**src/rtl/sensor_arbiter.sv**
```systemverilog
// sensor_arbiter: round-robin scheduler handing one parser word at a time to a valid/ready consumer.
// Optional macro SENSOR_ARBITER_SEQ_EN builds the out_seq delivery counter; otherwise out_seq is 0.
`timescale 1ns/1ps
module sensor_arbiter #(
    parameter int NUM_SENSORS     = 4,
    parameter int SENSOR_IDX_W    = 2,
    parameter int RELEASE_TIMEOUT = 255
) (
    input  logic                         clk_72MHz,
    input  logic                         reset,
    input  logic [102*NUM_SENSORS-1:0]   sensor_iterations_in,
    input  logic [NUM_SENSORS-1:0]       sensor_data_avl,
    output logic [NUM_SENSORS-1:0]       reset_parser,
    output logic [101:0]                 out_data,
    output logic [SENSOR_IDX_W-1:0]      out_sensor_idx,
    output logic                         out_valid,
    input  logic                         out_ready,
    output logic [7:0]                   out_seq,
    output logic                         busy,
    output logic                         release_timeout_err
);
    localparam int CNT_W = $clog2(RELEASE_TIMEOUT + 1);

    typedef enum logic [1:0] {IDLE, SEND, RELEASE} state_t;

    state_t                  state_q, state_d;
    logic [SENSOR_IDX_W-1:0] rr_ptr_q, rr_ptr_d;
    logic [NUM_SENSORS-1:0]  reset_parser_q, reset_parser_d;
    logic [101:0]            out_data_q, out_data_d;
    logic [SENSOR_IDX_W-1:0] idx_q, idx_d;
    logic                    valid_q, valid_d;
    logic                    busy_q, busy_d;
    logic                    err_q, err_d;
    logic [CNT_W-1:0]        cnt_q, cnt_d;

    logic                    found;
    logic [SENSOR_IDX_W-1:0] win;
    logic [101:0]            win_word;
    logic [SENSOR_IDX_W-1:0] win_next;
    logic [NUM_SENSORS-1:0]  grant_oh;
    logic                    handshake;
    logic                    avl_k;

    assign handshake = valid_q & out_ready;
    // reset_parser_q is one-hot on the granted sensor while releasing, so it doubles as the avl mask.
    assign avl_k     = |(sensor_data_avl & reset_parser_q);

    // Two passes give "first set bit at or after rr_ptr, then wrap" without a variable modulo.
    always_comb begin
        found    = 1'b0;
        win      = '0;
        win_word = '0;
        for (int j = 0; j < NUM_SENSORS; j++) begin
            if (!found && sensor_data_avl[j] && (j >= int'(rr_ptr_q))) begin
                found    = 1'b1;
                win      = SENSOR_IDX_W'(j);
                win_word = sensor_iterations_in[102*j +: 102];
            end
        end
        for (int j = 0; j < NUM_SENSORS; j++) begin
            if (!found && sensor_data_avl[j] && (j < int'(rr_ptr_q))) begin
                found    = 1'b1;
                win      = SENSOR_IDX_W'(j);
                win_word = sensor_iterations_in[102*j +: 102];
            end
        end
        win_next = (int'(win) == NUM_SENSORS - 1) ? '0 : win + 1'b1;
        for (int j = 0; j < NUM_SENSORS; j++) begin
            grant_oh[j] = (int'(idx_q) == j);
        end
    end

    always_comb begin
        state_d        = state_q;
        rr_ptr_d       = rr_ptr_q;
        reset_parser_d = reset_parser_q;
        out_data_d     = out_data_q;
        idx_d          = idx_q;
        valid_d        = valid_q;
        err_d          = err_q;
        cnt_d          = cnt_q;
        unique case (state_q)
            IDLE: begin
                if (found) begin
                    out_data_d = win_word;
                    idx_d      = win;
                    valid_d    = 1'b1;
                    rr_ptr_d   = win_next;
                    state_d    = SEND;
                end
            end
            SEND: begin
                if (handshake) begin
                    valid_d        = 1'b0;
                    reset_parser_d = grant_oh;
                    cnt_d          = '0;
                    state_d        = RELEASE;
                end
            end
            RELEASE: begin
                cnt_d = cnt_q + 1'b1;
                if (!avl_k) begin
                    reset_parser_d = '0;
                    state_d        = IDLE;
                end else if (cnt_q == CNT_W'(RELEASE_TIMEOUT - 1)) begin
                    // Parser never let go: abort, flag it, and let round-robin come back to it later.
                    reset_parser_d = '0;
                    err_d          = 1'b1;
                    state_d        = IDLE;
                end
            end
            default: state_d = IDLE;
        endcase
        busy_d = (state_d != IDLE);
    end

    always_ff @(posedge clk_72MHz or posedge reset) begin
        if (reset) begin
            state_q        <= IDLE;
            rr_ptr_q       <= '0;
            reset_parser_q <= '0;
            out_data_q     <= '0;
            idx_q          <= '0;
            valid_q        <= 1'b0;
            busy_q         <= 1'b0;
            err_q          <= 1'b0;
            cnt_q          <= '0;
        end else begin
            state_q        <= state_d;
            rr_ptr_q       <= rr_ptr_d;
            reset_parser_q <= reset_parser_d;
            out_data_q     <= out_data_d;
            idx_q          <= idx_d;
            valid_q        <= valid_d;
            busy_q         <= busy_d;
            err_q          <= err_d;
            cnt_q          <= cnt_d;
        end
    end

`ifdef SENSOR_ARBITER_SEQ_EN
    logic [7:0] seq_q, seq_d;

    always_comb begin
        seq_d = handshake ? seq_q + 8'd1 : seq_q;
    end

    always_ff @(posedge clk_72MHz or posedge reset) begin
        if (reset) begin
            seq_q <= 8'd0;
        end else begin
            seq_q <= seq_d;
        end
    end

    assign out_seq = seq_q;
`else
    assign out_seq = 8'd0;
`endif

    assign reset_parser        = reset_parser_q;
    assign out_data            = out_data_q;
    assign out_sensor_idx      = idx_q;
    assign out_valid           = valid_q;
    assign busy                = busy_q;
    assign release_timeout_err = err_q;

endmodule

```
**config.mk**
```make
export PLATFORM = ihp-sg13g2
export DESIGN_NAME = sensor_arbiter
export DESIGN_NICKNAME = d
export VERILOG_FILES = /design/src/rtl/sensor_arbiter.sv
export SDC_FILE = /design/constraint.sdc
export NUM_CORES = 1
export LEC_CHECK = 0
export ABC_AREA = 1
export BUFFER_PORTS_ARGS = -buffer_cell sg13g2_buf_2
export CORE_MARGIN = 24
export CORE_UTILIZATION = 25
export CTS_BUF_LIST = sg13g2_buf_8
export DETAILED_ROUTE_END_ITERATION = 8
export PLACE_DENSITY = 0.48
export SYNTH_ARGS = -nofsm -noshare
export SYNTH_HDL_FRONTEND = slang
export SYNTH_SLANG_ARGS = --single-unit
```
**constraint.sdc**
```tcl
create_clock -name clk_72MHz -period 8.2 [get_ports clk_72MHz]
set_input_delay 1.64 -clock clk_72MHz [delete_from_list [all_inputs] [get_ports clk_72MHz]]
set_output_delay 1.64 -clock clk_72MHz [all_outputs]
set_load 0.02 [all_outputs]
```
**ihp-sg13g2_excerpts/config.mk**
```make
# Some lines of ihp-sg13g2/config.mk
# A value set with ?= is a default, which the design's own settings replace.
export DONT_USE_CELLS += \
sg13g2_lgcp_1 \
sg13g2_sighold \
sg13g2_slgcp_1 \
sg13g2_dfrbp_2
export IO_PLACER_V ?= Metal2
export IO_PLACER_H ?= Metal3
export CORE_MARGIN ?= 17.5
export PLACE_DENSITY ?= 0.65
export MIN_ROUTING_LAYER    ?= Metal2
export MAX_ROUTING_LAYER    ?= Metal5
```
**ihp-sg13g2_excerpts/tech.lef**
```lef
# Some lines of ihp-sg13g2/lef/sg13g2_tech.lef
LAYER Metal2
  TYPE ROUTING ;
  DIRECTION VERTICAL ;
  PITCH 0.48 ;
  WIDTH 0.20 ;
END Metal2
LAYER Metal3
  TYPE ROUTING ;
  DIRECTION HORIZONTAL ;
  PITCH 0.42 ;
  WIDTH 0.20 ;
END Metal3
LAYER Metal4
  TYPE ROUTING ;
  DIRECTION VERTICAL ;
  PITCH 0.48 ;
  WIDTH 0.20 ;
END Metal4
LAYER Metal5
  TYPE ROUTING ;
  DIRECTION HORIZONTAL ;
  PITCH 0.42 ;
  WIDTH 0.20 ;
END Metal5
# Some lines of ihp-sg13g2/lef/sg13g2_stdcell.lef
SITE CoreSite
  CLASS CORE ;
  SIZE 0.48 BY 3.78 ;
END CoreSite
```
**ihp-sg13g2_excerpts/setRC.tcl**
```tcl
# Some lines of ihp-sg13g2/setRC.tcl
# kohm/um and pF/um, for estimates until the routed wires are extracted.
set_layer_rc -layer Metal2 -resistance 2.53519E-03 -capacitance 1.69121E-04
set_layer_rc -layer Metal3 -resistance 1.54329E-03 -capacitance 1.82832E-04
set_layer_rc -layer Metal4 -resistance 6.31424E-04 -capacitance 1.66454E-04
set_layer_rc -layer Metal5 -resistance 6.84051E-04 -capacitance 8.57431E-05
set_wire_rc -signal -resistance 2.07259E-03 -capacitance 1.73072E-04
set_wire_rc -clock -resistance 2.48603E-03 -capacitance 1.44812E-04
```
**ihp-sg13g2_excerpts/cells.lib**
```liberty
/* An excerpt, not the whole library; the values are those that the flow read. It holds, for a
   selection of cell families, the type with the most instances after synthesis (run 1). Some cells
   of the worst setup path after synthesis (run 1) are included. Delay tables are given for some
   arcs of that path, cut to the rows and columns near its slews and loads. Further tables are
   examples, with their first few index points only. Other cells, attributes and tables are omitted.
   */
/* ihp-sg13g2/lib/sg13g2_stdcell_typ_1p20V_25C.lib */
library (sg13g2_stdcell_typ_1p20V_25C) {
  delay_model : table_lookup;
  capacitive_load_unit (1,pf);
  leakage_power_unit : "1pW";
  time_unit : "1ns";
  voltage_unit : "1V";
  nom_temperature : 25;
  nom_voltage : 1.2;
  operating_conditions (sg13g2_stdcell_typ_1p20V_25C) {
    process : 1;
    temperature : 25;
    voltage : 1.2;
  }
  power_lut_template (POWER_7x7ds1) {
    variable_1 : input_transition_time;
    variable_2 : total_output_net_capacitance;
  }
  lu_table_template (TIMING_DELAY_7x7ds1) {
    variable_1 : input_net_transition;
    variable_2 : total_output_net_capacitance;
  }
  power_lut_template (passive_POWER_7x1ds1) {
    variable_1 : input_transition_time;
  }
  cell (sg13g2_buf_4) {
    area : 14.5152;
    pin (X) {
      direction : "output";
      function : "A";
      timing () {
        related_pin : "A";
        timing_sense : positive_unate;
        timing_type : combinational;
        cell_rise (TIMING_DELAY_7x7ds1) {
          index_1 ("0.0186, 0.0966, 0.174");
          index_2 ("0.001, 0.0936");
          values ( \
            "0.0708627, 0.146472", \
            "0.112562, 0.189354", \
            "0.142069, 0.221334" \
          );
        }
      }
    }
    pin (A) {
      direction : "input";
      capacitance : 0.00370215;
    }
  }
  cell (sg13g2_dfrbpq_1) {
    area : 48.9888;
    cell_leakage_power : 510.516;
    pin (Q) {
      direction : "output";
      function : "IQ";
    }
    pin (CLK) {
      direction : "input";
      capacitance : 0.00276968;
      internal_power () {
        rise_power (passive_POWER_7x1ds1) {
          index_1 ("0.0186, 0.0966");
          values ( \
            "0.0110468, 0.0106605" \
          );
        }
      }
    }
    pin (D) {
      direction : "input";
      capacitance : 0.00141962;
    }
    pin (RESET_B) {
      direction : "input";
      capacitance : 0.00508666;
    }
    ff (IQ,IQN) {
      clear : "RESET_B'";
      clocked_on : "CLK";
      next_state : "D";
    }
  }
  cell (sg13g2_nand2_2) {
    area : 10.8864;
    pin (Y) {
      direction : "output";
      function : "!(A*B)";
      timing () {
        related_pin : "B";
        timing_sense : negative_unate;
        timing_type : combinational;
        cell_rise (TIMING_DELAY_7x7ds1) {
          index_1 ("0.0186, 0.0966, 0.174");
          index_2 ("0.001, 0.0468");
          values ( \
            "0.0246127, 0.0903247", \
            "0.0487727, 0.133504", \
            "0.0611994, 0.168046" \
          );
        }
      }
    }
    pin (A) {
      direction : "input";
      capacitance : 0.00559162;
    }
    pin (B) {
      direction : "input";
      capacitance : 0.00571313;
    }
  }
  cell (sg13g2_nand3_1) {
    area : 9.072;
    cell_leakage_power : 87.1848;
    pin (Y) {
      direction : "output";
      function : "!(A*B*C)";
      internal_power () {
        related_pin : "C";
        rise_power (POWER_7x7ds1) {
          index_1 ("0.0186, 0.0966, 0.174");
          index_2 ("0.001, 0.0234, 0.039");
          values ( \
            "0.00232837, 0.00234017, 0.00230095", \
            "0.00211818, 0.00223454, 0.0022288", \
            "0.00217747, 0.0021787, 0.00221017" \
          );
        }
      }
    }
    pin (A) {
      direction : "input";
      capacitance : 0.00287977;
    }
    pin (B) {
      direction : "input";
      capacitance : 0.00300949;
    }
    pin (C) {
      direction : "input";
      capacitance : 0.00297917;
    }
  }
  cell (sg13g2_nand4_1) {
    area : 10.8864;
    pin (Y) {
      direction : "output";
      function : "!(A*B*C*D)";
      timing () {
        related_pin : "A";
        timing_sense : negative_unate;
        timing_type : combinational;
        cell_fall (TIMING_DELAY_7x7ds1) {
          index_1 ("0.0186, 0.0966, 0.174");
          index_2 ("0.001, 0.0234");
          values ( \
            "0.0571422, 0.23621", \
            "0.0832838, 0.269501", \
            "0.101703, 0.302745" \
          );
        }
      }
    }
    pin (A) {
      direction : "input";
      capacitance : 0.00287103;
    }
    pin (B) {
      direction : "input";
      capacitance : 0.00301034;
    }
    pin (C) {
      direction : "input";
      capacitance : 0.00302907;
    }
    pin (D) {
      direction : "input";
      capacitance : 0.00299934;
    }
  }
  cell (sg13g2_nor2b_1) {
    area : 9.072;
    cell_leakage_power : 130.258;
    pin (Y) {
      direction : "output";
      function : "!(A+!B_N)";
    }
    pin (A) {
      direction : "input";
      capacitance : 0.00292348;
    }
    pin (B_N) {
      direction : "input";
      capacitance : 0.00226593;
    }
  }
  cell (sg13g2_nor2b_2) {
    area : 12.7008;
    pin (Y) {
      direction : "output";
      function : "!(A+!B_N)";
      timing () {
        related_pin : "B_N";
        timing_sense : positive_unate;
        timing_type : combinational;
        cell_rise (TIMING_DELAY_7x7ds1) {
          index_1 ("0.0186, 0.0966, 0.174");
          index_2 ("0.001, 0.0468");
          values ( \
            "0.0785573, 0.213982", \
            "0.116584, 0.252127", \
            "0.14183, 0.278166" \
          );
        }
      }
    }
    pin (A) {
      direction : "input";
      capacitance : 0.00567165;
    }
    pin (B_N) {
      direction : "input";
      capacitance : 0.00268047;
    }
  }
  cell (sg13g2_o21ai_1) {
    area : 9.072;
    pin (Y) {
      direction : "output";
      function : "!((A1+A2)*B1)";
      timing () {
        related_pin : "A2";
        timing_sense : negative_unate;
        timing_type : combinational;
        cell_rise (TIMING_DELAY_7x7ds1) {
          index_1 ("0.0966, 0.174, 0.3294");
          index_2 ("0.001, 0.0234, 0.039");
          values ( \
            "0.0878974, 0.251992, 0.359716", \
            "0.108542, 0.286795, 0.394957", \
            "0.138326, 0.351492, 0.466028" \
          );
        }
      }
    }
    pin (A1) {
      direction : "input";
      capacitance : 0.00337155;
    }
    pin (A2) {
      direction : "input";
      capacitance : 0.0033406;
    }
    pin (B1) {
      direction : "input";
      capacitance : 0.00320963;
    }
  }
}
```
==> Use of the excerpt's cells after synthesis (run 1) <==
{ "synth_cells_by_type": {"columns": ["lib_cell", "count", "area_um2"], "rows": [
  ["nand3_1", 314, 2848.6],
  ["nor2b_1", 237, 2150.1],
  ["dfrbpq_1", 123, 6025.6],
  ["nor2b_2", 71, 901.8],
  ["o21ai_1", 18, 163.3],
  ["buf_4", 17, 246.8],
  ["nand4_1", 5, 54.4],
  ["nand2_2", 1, 10.9],
  ["types not in the excerpt (19)", 366, 3578.0],
  ["total", 1152, 15979.4]
]} }

==> Worst setup path after synthesis (run 1), arc by arc <==
Ideal clock, no wire load.
{ "synth_launch": {"path_type": "input-to-reg", "input_arrival_ns": 1.6400} }
{ "synth_path_arcs": {"columns": ["lib_cell", "arc", "edges", "input_slew_ns", "fanout", "load_pF", "cell_delay_ns", "t_out_ns"], "rows": [
  ["buf_8", "A->X", "fall->fall", 0.0000, 8, 0.0237, 0.0622, 1.7022],
  ["nand2_2", "B->Y", "fall->rise", 0.0238, 1, 0.0027, 0.0288, 1.7309],
  ["nor2b_2", "B_N->Y", "rise->rise", 0.0215, 4, 0.0116, 0.1114, 1.8424],
  ["nand4_1", "A->Y", "rise->fall", 0.0697, 3, 0.0088, 0.1384, 1.9808],
  ["o21ai_1", "A2->Y", "fall->rise", 0.1374, 1, 0.0039, 0.1207, 2.1014],
  ["buf_4", "A->X", "rise->rise", 0.0921, 4, 0.0338, 0.1373, 2.2387],
  ["buf_16", "A->X", "rise->rise", 0.0525, 10, 0.1301, 0.0981, 2.3368],
  ["buf_16", "A->X", "rise->rise", 0.0471, 10, 0.0292, 0.0753, 2.4121],
  ["nand3_1", "A->Y", "rise->fall", 0.0226, 1, 0.0022, 0.0528, 2.4649],
  ["nor2b_1", "B_N->Y", "fall->fall", 0.0501, 1, 0.0055, 0.0834, 2.5483],
  ["nor2b_2", "A->Y", "fall->rise", 0.0320, 1, 0.0014, 0.0355, 2.5838]
]} }
{ "synth_capture": {"arrival_ns": 2.5838, "t_required_ns": 8.0821, "slack_ns": 5.4983} }

==> flow_metrics.py, run 1 <==
metrics = {
    "setup_path": {
        "cp_top_family": "buffers and inverters",
        "criticalPathCategory": "input port to register",
        "cp-start-kind": "input port",
        "cp.arrival_ps": 3890,
        "cp_common_cell": "buf_1",
        "max_stage_delay_ps": 380,
        "crit_slowest_cell": "o21ai_1",
        "cp_cell_sequence": "buf_2 -> nand2_2 -> nor2b_2 -> nand4_1 -> o21ai_1 -> buf_1 -> buf_1 -> buf_1 -> buf_1 -> buf_1 -> buf_1 -> nand3_1 -> nor2b_1 -> nor2b_2",
        "cp.buffers_inverters": 7,
        "cp_max_fo": 8,
        "cp_num_cells": 14,
        "cp_data_required_time_ps": 8390,
        "endpoint_kind": "register",
        "reg2regPathDepth": 14,
    },
    "cells_and_area": {
        "fin_nets": 2197,
        "utilization_pct": 34.4,
        "area_delta_synth_final_pct": 35.5,
        "layout_commonest_cell": "buf_2",
        "fin_area_mm2": 0.0217,
        "drive_gt1_share_pct": 36.4,
        "finalNonFillerCells": 1785,
        "final_cell_mix": "buf_2 (525), nand3_1 (314), nor2b_1 (237), buf_1 (151), dfrbpq_1 (123)",
        "antenna_cells": 0,
        "multi_input_area_mm2": 0.00840,
        "final-seq-area_mm2": 0.00603,
        "nFillCells": 4360,
    },
    "clock_network": {
        "postCtsSetupBuffers": 0,
        "cts.htree.levels": 5,
        "cts_tree": "done",
        "clkLatencyLatePin_ps": 300,
        "cts-resized-gates": 0,
        "cts-hold-fix-buffers": 0,
        "clockBufferDepth": 3,
        "path_clk_slew_ps": 30,
        "cts.sinks": 123,
        "cts_buffers": 49,
        "clock-root-buffer": "buf_8",
    },
    "power_and_ir_drop": {
        "power_density_mw_per_mm2": 168,
        "p_leak_nw": 2680,
        "peakVddDrop_mv": 1.95,
        "finalPower_mw": 3.63,
    },
    "sta": {
        "fin_skew_ps": 3.89,
        "min_period_over_period_pct": 45.1,
        "hold_viol": 0,
        "slew_headroom_pct": 82.5,
        "timing.final.crit_period_ps": 3700,
        "rsz0062_at_grt": "no",
        "worst_hold_slack_ps": 282,
        "worst_slew_pin_slew_ps": 438,
        "fin_ws_ps": 4500,
        "timing.fmax_mhz": 270,
        "finalSetupTns_ps": 0,
        "setup_viol": 0,
        "fanout_violations": 1,
        "slew_viol_final": 0,
    },
    "routing": {
        "routed_wl_um": 60600,
        "vias": 9593,
        "first_pass_iters": 5,
        "drt-initial-drc-count": 457,
        "drc": 0,
        "wl_per_cell_um": 34.0,
        "vias_per_cell": 5.37,
        "detail-route-antenna-nets": 0,
    },
    "placement": {
        "dp_worst_setup_slack_ps": 4130,
        "placed_cell_area_mm2": 0.0205,
        "dp.cells": 1731,
        "gp_congestion": 0.622,
        "dpl.hpwl_um": 52700,
        "io_buffers": 525,
    },
    "global_routing": {
        "grt_usage_pct": 8.41,
        "grt_pass1_vias": 10669,
        "overflow": 0,
        "grt_start_max_net_pins": 17,
        "grt_pass1_wl_um": 83200,
        "grt_antenna_before_repair": 0,
    },
    "die": {
        "die_y_um": 301,
        "rows": 66,
        "core_mm2": 0.0630,
        "fp.dieW_um": 301,
        "dieArea_mm2": 0.0905,
        "taps": 0,
        "start_util_pct": 25.4,
        "pin_count": 534,
    },
    "run": {
        "drv_cap": 0,
    },
    "logic_synthesis": {
        "synthFlopType": "dfrbpq_1",
        "avgSynthCellArea_um2": 13.9,
        "syn-instance-count": 1152,
        "synth.yosys.seq_area_share_pct": 37.7,
        "synth_area_mm2": 0.0160,
        "yosysWarnings": 1,
        "synth_seq_cells": 123,
        "synth_cell_type_count": 27,
    },
    "worst_hold_path": {
        "min_path_cells": 1,
        "holdCritPathClass": "register to register",
    },
    "status": {
        "status": "complete, but fails checks",
        "violations": "fanout limit",
    },
}
-- power breakdown --
group	switching [mW]	internal [mW]
combinational	0.932	0.729
clock	0.213	0.438
sequential	0.0934	1.22
-- flip-flops by register name, summed over array words and instances, names as in the netlist --
| signal | count |
|---|---|
| state_q | 2 |
| busy | 1 |
| reset_parser | 4 |
| cnt_q | 8 |
| out_data | 102 |
| release_timeout_err | 1 |
| rr_ptr_q | 2 |
| out_valid | 1 |
| out_sensor_idx | 2 |
-- worst reg2reg max path, stage by stage (launching register included) --
cell      delay [ps]
dfrbpq_1         190
inv_1             80
nand2_2           40
nor2b_2          130
nand4_1          180
o21ai_1          380
buf_1            250
buf_1            170
buf_1            190
buf_1            200
buf_1            170
buf_1            180
nand3_1           90
nor2b_1          100
nor2b_2           50
-- routing by layer --
layer   GRT usage (%)  up-vias  wire length [µm]
Metal1              -     5203                 -
Metal2           17.1     4314             27700
Metal3           16.4       76             32600
Metal4         0.0380        0               383
Metal5              0        -                 0
-- layout make-up --
class | instances | share of cell area [%]
repair buffers | 676 | 27.1
multi-input cells | 901 | 38.8
clock inverters | 5 | 0.126
clock buffers | 49 | 5.34
flip-flops and latches | 123 | 27.8
tie cells | 8 | 0.268
inverters | 23 | 0.612
-- logic make-up after synthesis --
family                 after synthesis  synth area share [%]
AOI/OAI and AO/OA                  129                  7.39
other                                1                0.0454
buffers and inverters              127                  9.70
and+or+nand+nor                    772                  45.2
DFF                                123                  37.7
-- cells in the mapped netlist (2+ instances only) --
master | count | area share (%)
nand3_1 | 314 | 18
nor2b_1 | 237 | 13
dfrbpq_1 | 123 | 38
a21oi_1 | 108 | 6.1
nand2b_1 | 104 | 5.9
nor2b_2 | 71 | 5.6
buf_1 | 38 | 1.7
buf_2 | 30 | 1.7
nand2_1 | 28 | 1.3
inv_1 | 21 | 0.72
o21ai_1 | 18 | 1.0
buf_4 | 17 | 1.5
buf_8 | 11 | 1.6
buf_16 | 8 | 2.3
nor2_1 | 7 | 0.32
nand4_1 | 5 | 0.34
nor3_1 | 2 | 0.11
-- final timing paths --
path	slack [ps]	startpoint	end
min in group asynchronous	1750	reset	out_data[75]$_DFFE_PP0P_
min	280	release_timeout_err$_DFFE_PP0P_	release_timeout_err$_DFFE_PP0P_
min reg2reg	280	release_timeout_err$_DFFE_PP0P_	release_timeout_err$_DFFE_PP0P_
max in group asynchronous	5340	reset	out_data[89]$_DFFE_PP0P_
max	4500	sensor_data_avl[1]	out_data[58]$_DFFE_PP0P_
max reg2reg	5700	rr_ptr_q[1]$_DFFE_PP0P_	out_data[58]$_DFFE_PP0P_
Power figures use the tool's default switching activity.
==> run 2: changes to the inputs <==
- PLACE_DENSITY: 0.48 -> 0.5
- clock period: 8.2 -> 3 ns (I/O delays scaled with it)
==> flow_metrics.py, run 2 (synthesis results as in run 1) <==
metrics = {
    "clock_network": {
        "path_clk_slew_ps": 20,
        "cts-hold-fix-buffers": 0,
        "clockBufferDepth": 3,
        "clkLatencyLatePin_ps": 300,
        "cts.sinks": 123,
        "cts-resized-gates": 0,
        "postCtsSetupBuffers": 0,
        "cts_buffers": 49,
        "clock-root-buffer": "buf_8",
        "cts_tree": "done",
        "cts.htree.levels": 5,
    },
    "routing": {
        "drc": 0,
        "detail-route-antenna-nets": 0,
        "vias": 9851,
        "first_pass_iters": 4,
        "wl_per_cell_um": 34.4,
        "routed_wl_um": 61800,
        "vias_per_cell": 5.48,
        "drt-initial-drc-count": 407,
    },
    "placement": {
        "gp_congestion": 0.643,
        "io_buffers": 525,
        "placed_cell_area_mm2": 0.0206,
        "dpl.hpwl_um": 53700,
    },
    "die": {
        "fp.dieW_um": 301,
        "die_y_um": 301,
        "pin_count": 534,
        "rows": 66,
        "taps": 0,
        "core_mm2": 0.0630,
        "dieArea_mm2": 0.0905,
        "start_util_pct": 25.4,
    },
    "cells_and_area": {
        "fin_nets": 2211,
        "nFillCells": 4300,
        "area_delta_synth_final_pct": 36.3,
        "antenna_cells": 0,
        "final_cell_mix": "buf_2 (531), nand3_1 (314), nor2b_1 (237), buf_1 (157), dfrbpq_1 (123)",
        "drive_gt1_share_pct": 36.5,
        "largest_reg_flops": 102,
        "fin_area_mm2": 0.0218,
        "layout_commonest_cell": "buf_2",
    },
    "sta": {
        "worst_hold_slack_ps": 280,
        "slew_viol_final": 0,
        "finalSetupTns_ps": 0,
        "slew_headroom_pct": 84.3,
        "timing.fmax_mhz": 496,
        "hold_viol": 0,
        "fanout_violations": 1,
        "timing.final.crit_period_ps": 2020,
        "worst_slew_pin_slew_ps": 393,
        "min_period_over_period_pct": 67.3,
        "fin_skew_ps": 3.21,
        "setup_viol": 0,
        "rsz0062_at_grt": "no",
    },
    "setup_path": {
        "endpoint_kind": "register",
        "crit_start": "sensor_data_avl[0]",
        "cp_max_fo": 8,
        "cp.arrival_ps": 2200,
        "cp_cell_sequence": "buf_2 -> inv_2 -> nor3_1 -> nor2b_2 -> nand4_1 -> nor3_1 -> nor2b_1 -> buf_1 -> buf_1 -> buf_1 -> nand3_1 -> nor2b_1 -> nor2b_2",
        "cp-start-kind": "input port",
        "cp_data_required_time_ps": 3190,
        "worst-r2r-setup-slack_ps": 1170,
        "max_stage_delay_ps": 250,
        "criticalPathCategory": "input port to register",
        "cp_common_cell": "buf_1",
        "rr_startpoint": "rr_ptr_q[0]$_DFFE_PP0P_",
        "crit_slowest_cell": "nor2b_1",
    },
    "global_routing": {
        "grt_pass1_wl_um": 85000,
        "grt_start_max_net_pins": 17,
        "grt_antenna_before_repair": 0,
        "grt_usage_pct": 8.59,
        "overflow": 0,
        "grt_pass1_vias": 10883,
    },
    "status": {
        "status": "complete, but fails checks",
        "violations": "fanout limit",
    },
    "power_and_ir_drop": {
        "peakVddDrop_mv": 6.46,
        "finalPower_mw": 10.0,
        "power_density_mw_per_mm2": 459,
        "p_leak_nw": 2690,
    },
    "worst_hold_path": {
        "min_from": "release_timeout_err$_DFFE_PP0P_",
        "holdCritPathClass": "register to register",
    },
    "run": {
        "drv_cap": 0,
    },
}
run 2: cell type report:
cell class / count / area, µm² / area share [%]
Clock buffer: 49 / 1160 / 5.31
Clock inverter: 5 / 27.2 / 0.125
Inverter: 23 / 132 / 0.608
Multi-Input combinational cell: 901 / 8400 / 38.6
Sequential cell: 123 / 6030 / 27.7
Tie cell: 8 / 58.1 / 0.267
Timing Repair Buffer: 690 / 5990 / 27.5
run 2: critical path: cells and delay by family:
kind | cells | cell delay [ps]
simple gates | 8 | 870
buf+inv | 5 | 730
run 2: final timing paths:
kind,end,depth (start not counted)
setup / recovery,out_data[68]$_DFFE_PP0P_,13
hold / removal,release_timeout_err$_DFFE_PP0P_,1
setup reg to reg,out_data[68]$_DFFE_PP0P_,11
hold reg to reg,release_timeout_err$_DFFE_PP0P_,1
max in group asynchronous,out_data[45]$_DFFE_PP0P_,5
min in group asynchronous,out_data[24]$_DFFE_PP0P_,3
run 2: report_power, final:
part	switching [mW]	total [mW]	internal, mW
registers	0.254	3.60	3.35
clock network	0.589	1.79	1.20
logic	2.58	4.61	2.03
total	3.42	10.0	6.57
run 2: stage by stage:
stage               setup WS, ps  utilization, %  instances
floorplan                   86.6               -       1159
global placement             691            32.7       1745
detailed placement           596            32.7       1745
CTS                          915            34.6       1799
global route                 772            34.6       1799
finish                       982            34.6       1799
run 2: metal layers:
metal   up-vias  GRT usage [%]  wire length [µm]
Metal5        -              0                40
Metal3      102           17.0             33500
Metal1     5228              -                 -
Metal4        2         0.0380               541
Metal2     4519           17.2             27700
==> run 3: changes to the inputs <==
- clock period: 3 -> 1.85 ns (I/O delays scaled with it)
==> flow_metrics.py, run 3 (synthesis results as in run 1) <==
metrics = {
    "sta": {
        "fin_ws_ps": 286,
        "fanout_violations": 1,
        "min_period_over_period_pct": 84.5,
        "finalSetupTns_ps": 0,
        "slew_viol_final": 0,
        "timing.final.crit_period_ps": 1560,
        "fin_skew_ps": 6.23,
        "slew_headroom_pct": 90.5,
        "worst_slew_pin_slew_ps": 239,
        "hold_viol": 0,
        "setup_viol": 0,
        "rsz0062_at_grt": "no",
        "timing.fmax_mhz": 639,
    },
    "setup_path": {
        "worst-r2r-setup-slack_ps": 290,
        "cp_top_family": "simple AND/OR/NAND/NOR gates",
        "criticalPathCategory": "register to register",
        "cp-start-kind": "register",
        "reg2regPathDepth": 12,
        "rr_startpoint": "rr_ptr_q[1]$_DFFE_PP0P_",
        "crit_slowest_cell": "dfrbpq_1",
        "max_stage_delay_ps": 190,
        "cp.buffers_inverters": 5,
        "cp_max_fo": 8,
        "endpoint_kind": "register",
        "rr_endpoint": "out_data[61]$_DFFE_PP0P_",
        "cp_cell_sequence": "inv_1 -> nand2_2 -> nor2b_2 -> nand4_1 -> nor3_1 -> nor2b_1 -> buf_1 -> inv_4 -> buf_2 -> buf_2 -> nand2b_1 -> nor2b_2",
        "cp_data_required_time_ps": 2030,
        "cp.arrival_ps": 1750,
    },
    "die": {
        "start_util_pct": 25.4,
        "core_mm2": 0.0630,
        "rows": 66,
        "taps": 0,
        "die_y_um": 301,
        "fp.dieW_um": 301,
        "dieArea_mm2": 0.0905,
        "pin_count": 534,
    },
    "worst_hold_path": {
        "min_from": "release_timeout_err$_DFFE_PP0P_",
        "holdCritPathClass": "register to register",
        "min_path_cells": 1,
        "min_to": "release_timeout_err$_DFFE_PP0P_",
    },
    "status": {
        "violations": "fanout limit",
        "status": "complete, but fails checks",
    },
    "power_and_ir_drop": {
        "peakVddDrop_mv": 10.8,
        "finalPower_mw": 16.7,
        "p_sw_share_pct": 33.7,
        "power_density_mw_per_mm2": 748,
        "power_frac_clock_pct": 17.3,
        "p_leak_nw": 2660,
        "power.share.sequential_pct": 35.1,
        "combPwrFrac_pct": 47.7,
        "power_switching_mw": 5.62,
        "p_int_mw": 11.0,
    },
    "clock_network": {
        "clock-root-buffer": "buf_8",
        "clockBufferDepth": 3,
        "clkLatencyLatePin_ps": 300,
        "cts_tree": "done",
        "cts-hold-fix-buffers": 0,
        "cts_buffers": 49,
        "cts.sinks": 123,
        "cts.htree.levels": 5,
        "path_clk_slew_ps": 20,
        "postCtsSetupBuffers": 0,
        "cts-resized-gates": 0,
    },
    "cells_and_area": {
        "largest_reg_flops": 102,
        "final_cell_mix": "buf_2 (555), nand3_1 (314), nor2b_1 (237), buf_1 (134), dfrbpq_1 (123)",
        "drive_gt1_share_pct": 38.6,
        "nFillCells": 4320,
        "final-seq-area_mm2": 0.00603,
        "layout_commonest_cell": "buf_2",
        "utilization_pct": 35.3,
        "area_delta_synth_final_pct": 39.2,
        "fin_nets": 2233,
        "antenna_cells": 0,
        "fin_area_mm2": 0.0222,
        "multi_input_area_mm2": 0.00840,
    },
    "placement": {
        "dpl.hpwl_um": 53700,
        "gp_congestion": 0.643,
        "placed_cell_area_mm2": 0.0211,
        "dp_worst_setup_slack_ps": 37.9,
        "io_buffers": 525,
    },
    "global_routing": {
        "grt_pass1_vias": 10852,
        "grt_start_max_net_pins": 17,
        "grt_usage_pct": 8.55,
        "grt_antenna_before_repair": 0,
        "grt_pass1_wl_um": 84700,
        "overflow": 0,
    },
    "routing": {
        "detail-route-antenna-nets": 0,
        "vias": 9853,
        "drc": 0,
        "vias_per_cell": 5.41,
        "routed_wl_um": 61600,
        "first_pass_iters": 4,
        "drt-initial-drc-count": 453,
        "wl_per_cell_um": 33.8,
    },
    "run": {
        "drv_cap": 0,
    },
}
[run 3: cell types whose count changed in the layout (fill, tap and decap cells not counted), sizes merged]
cell and delta:
buf +22
[run 3: worst max-delay path by stage]
| stage | from | end | slack (ps) | depth (start not counted) |
|---|---|---|---|---|
| floorplan | reset | busy$_DFF_PP0_ | 190 | 1 |
| global placement | sensor_data_avl[0] | out_data[31]$_DFFE_PP0P_ | 60 | 13 |
| detailed placement | sensor_data_avl[1] | out_data[17]$_DFFE_PP0P_ | 40 | 12 |
| CTS | rr_ptr_q[1]$_DFFE_PP0P_ | out_data[28]$_DFFE_PP0P_ | 270 | 12 |
| global route | rr_ptr_q[1]$_DFFE_PP0P_ | out_data[28]$_DFFE_PP0P_ | 110 | 12 |
| finish | rr_ptr_q[1]$_DFFE_PP0P_ | out_data[61]$_DFFE_PP0P_ | 290 | 12 |
[run 3: through the flow]
step / std cells / hold slack [ps]
2_1_floorplan: 1159 / 272
3_3_place_gp: 1767 / 275
3_5_place_dp: 1767 / 278
4_1_cts: 1821 / 284
5_1_grt: 1821 / 300
6_report: 1821 / 279
[run 3: final cells by class]
class / instances / share of cell area, %
Clock buffer: 49 / 5.19
Inverter: 23 / 0.603
Sequential cell: 123 / 27.1
Multi-Input combinational cell: 901 / 37.7
Timing Repair Buffer: 712 / 29.0
Clock inverter: 5 / 0.122
Tie cell: 8 / 0.261
[run 3: power groups by stage]
stage | combinational, mW | clock (mW) | sequential (mW)
after floorplan | 4.87 | 0 | 6.45
after global placement | 7.96 | 0 | 5.87
after detailed placement | 8.02 | 0 | 5.87
after CTS | 8.03 | 2.95 | 5.86
after global routing | 8.74 | 3.09 | 5.96
final | 7.94 | 2.88 | 5.84
[run 3: routing by layer]
| layer | global-route usage (%) | routed length, µm | vias up |
|---|---|---|---|
| Metal1 | - | - | 5280 |
| Metal4 | 0 | 531 | 0 |
| Metal3 | 16.9 | 33600 | 120 |
| Metal2 | 17.2 | 27400 | 4453 |
| Metal5 | 0 | 0 | - |
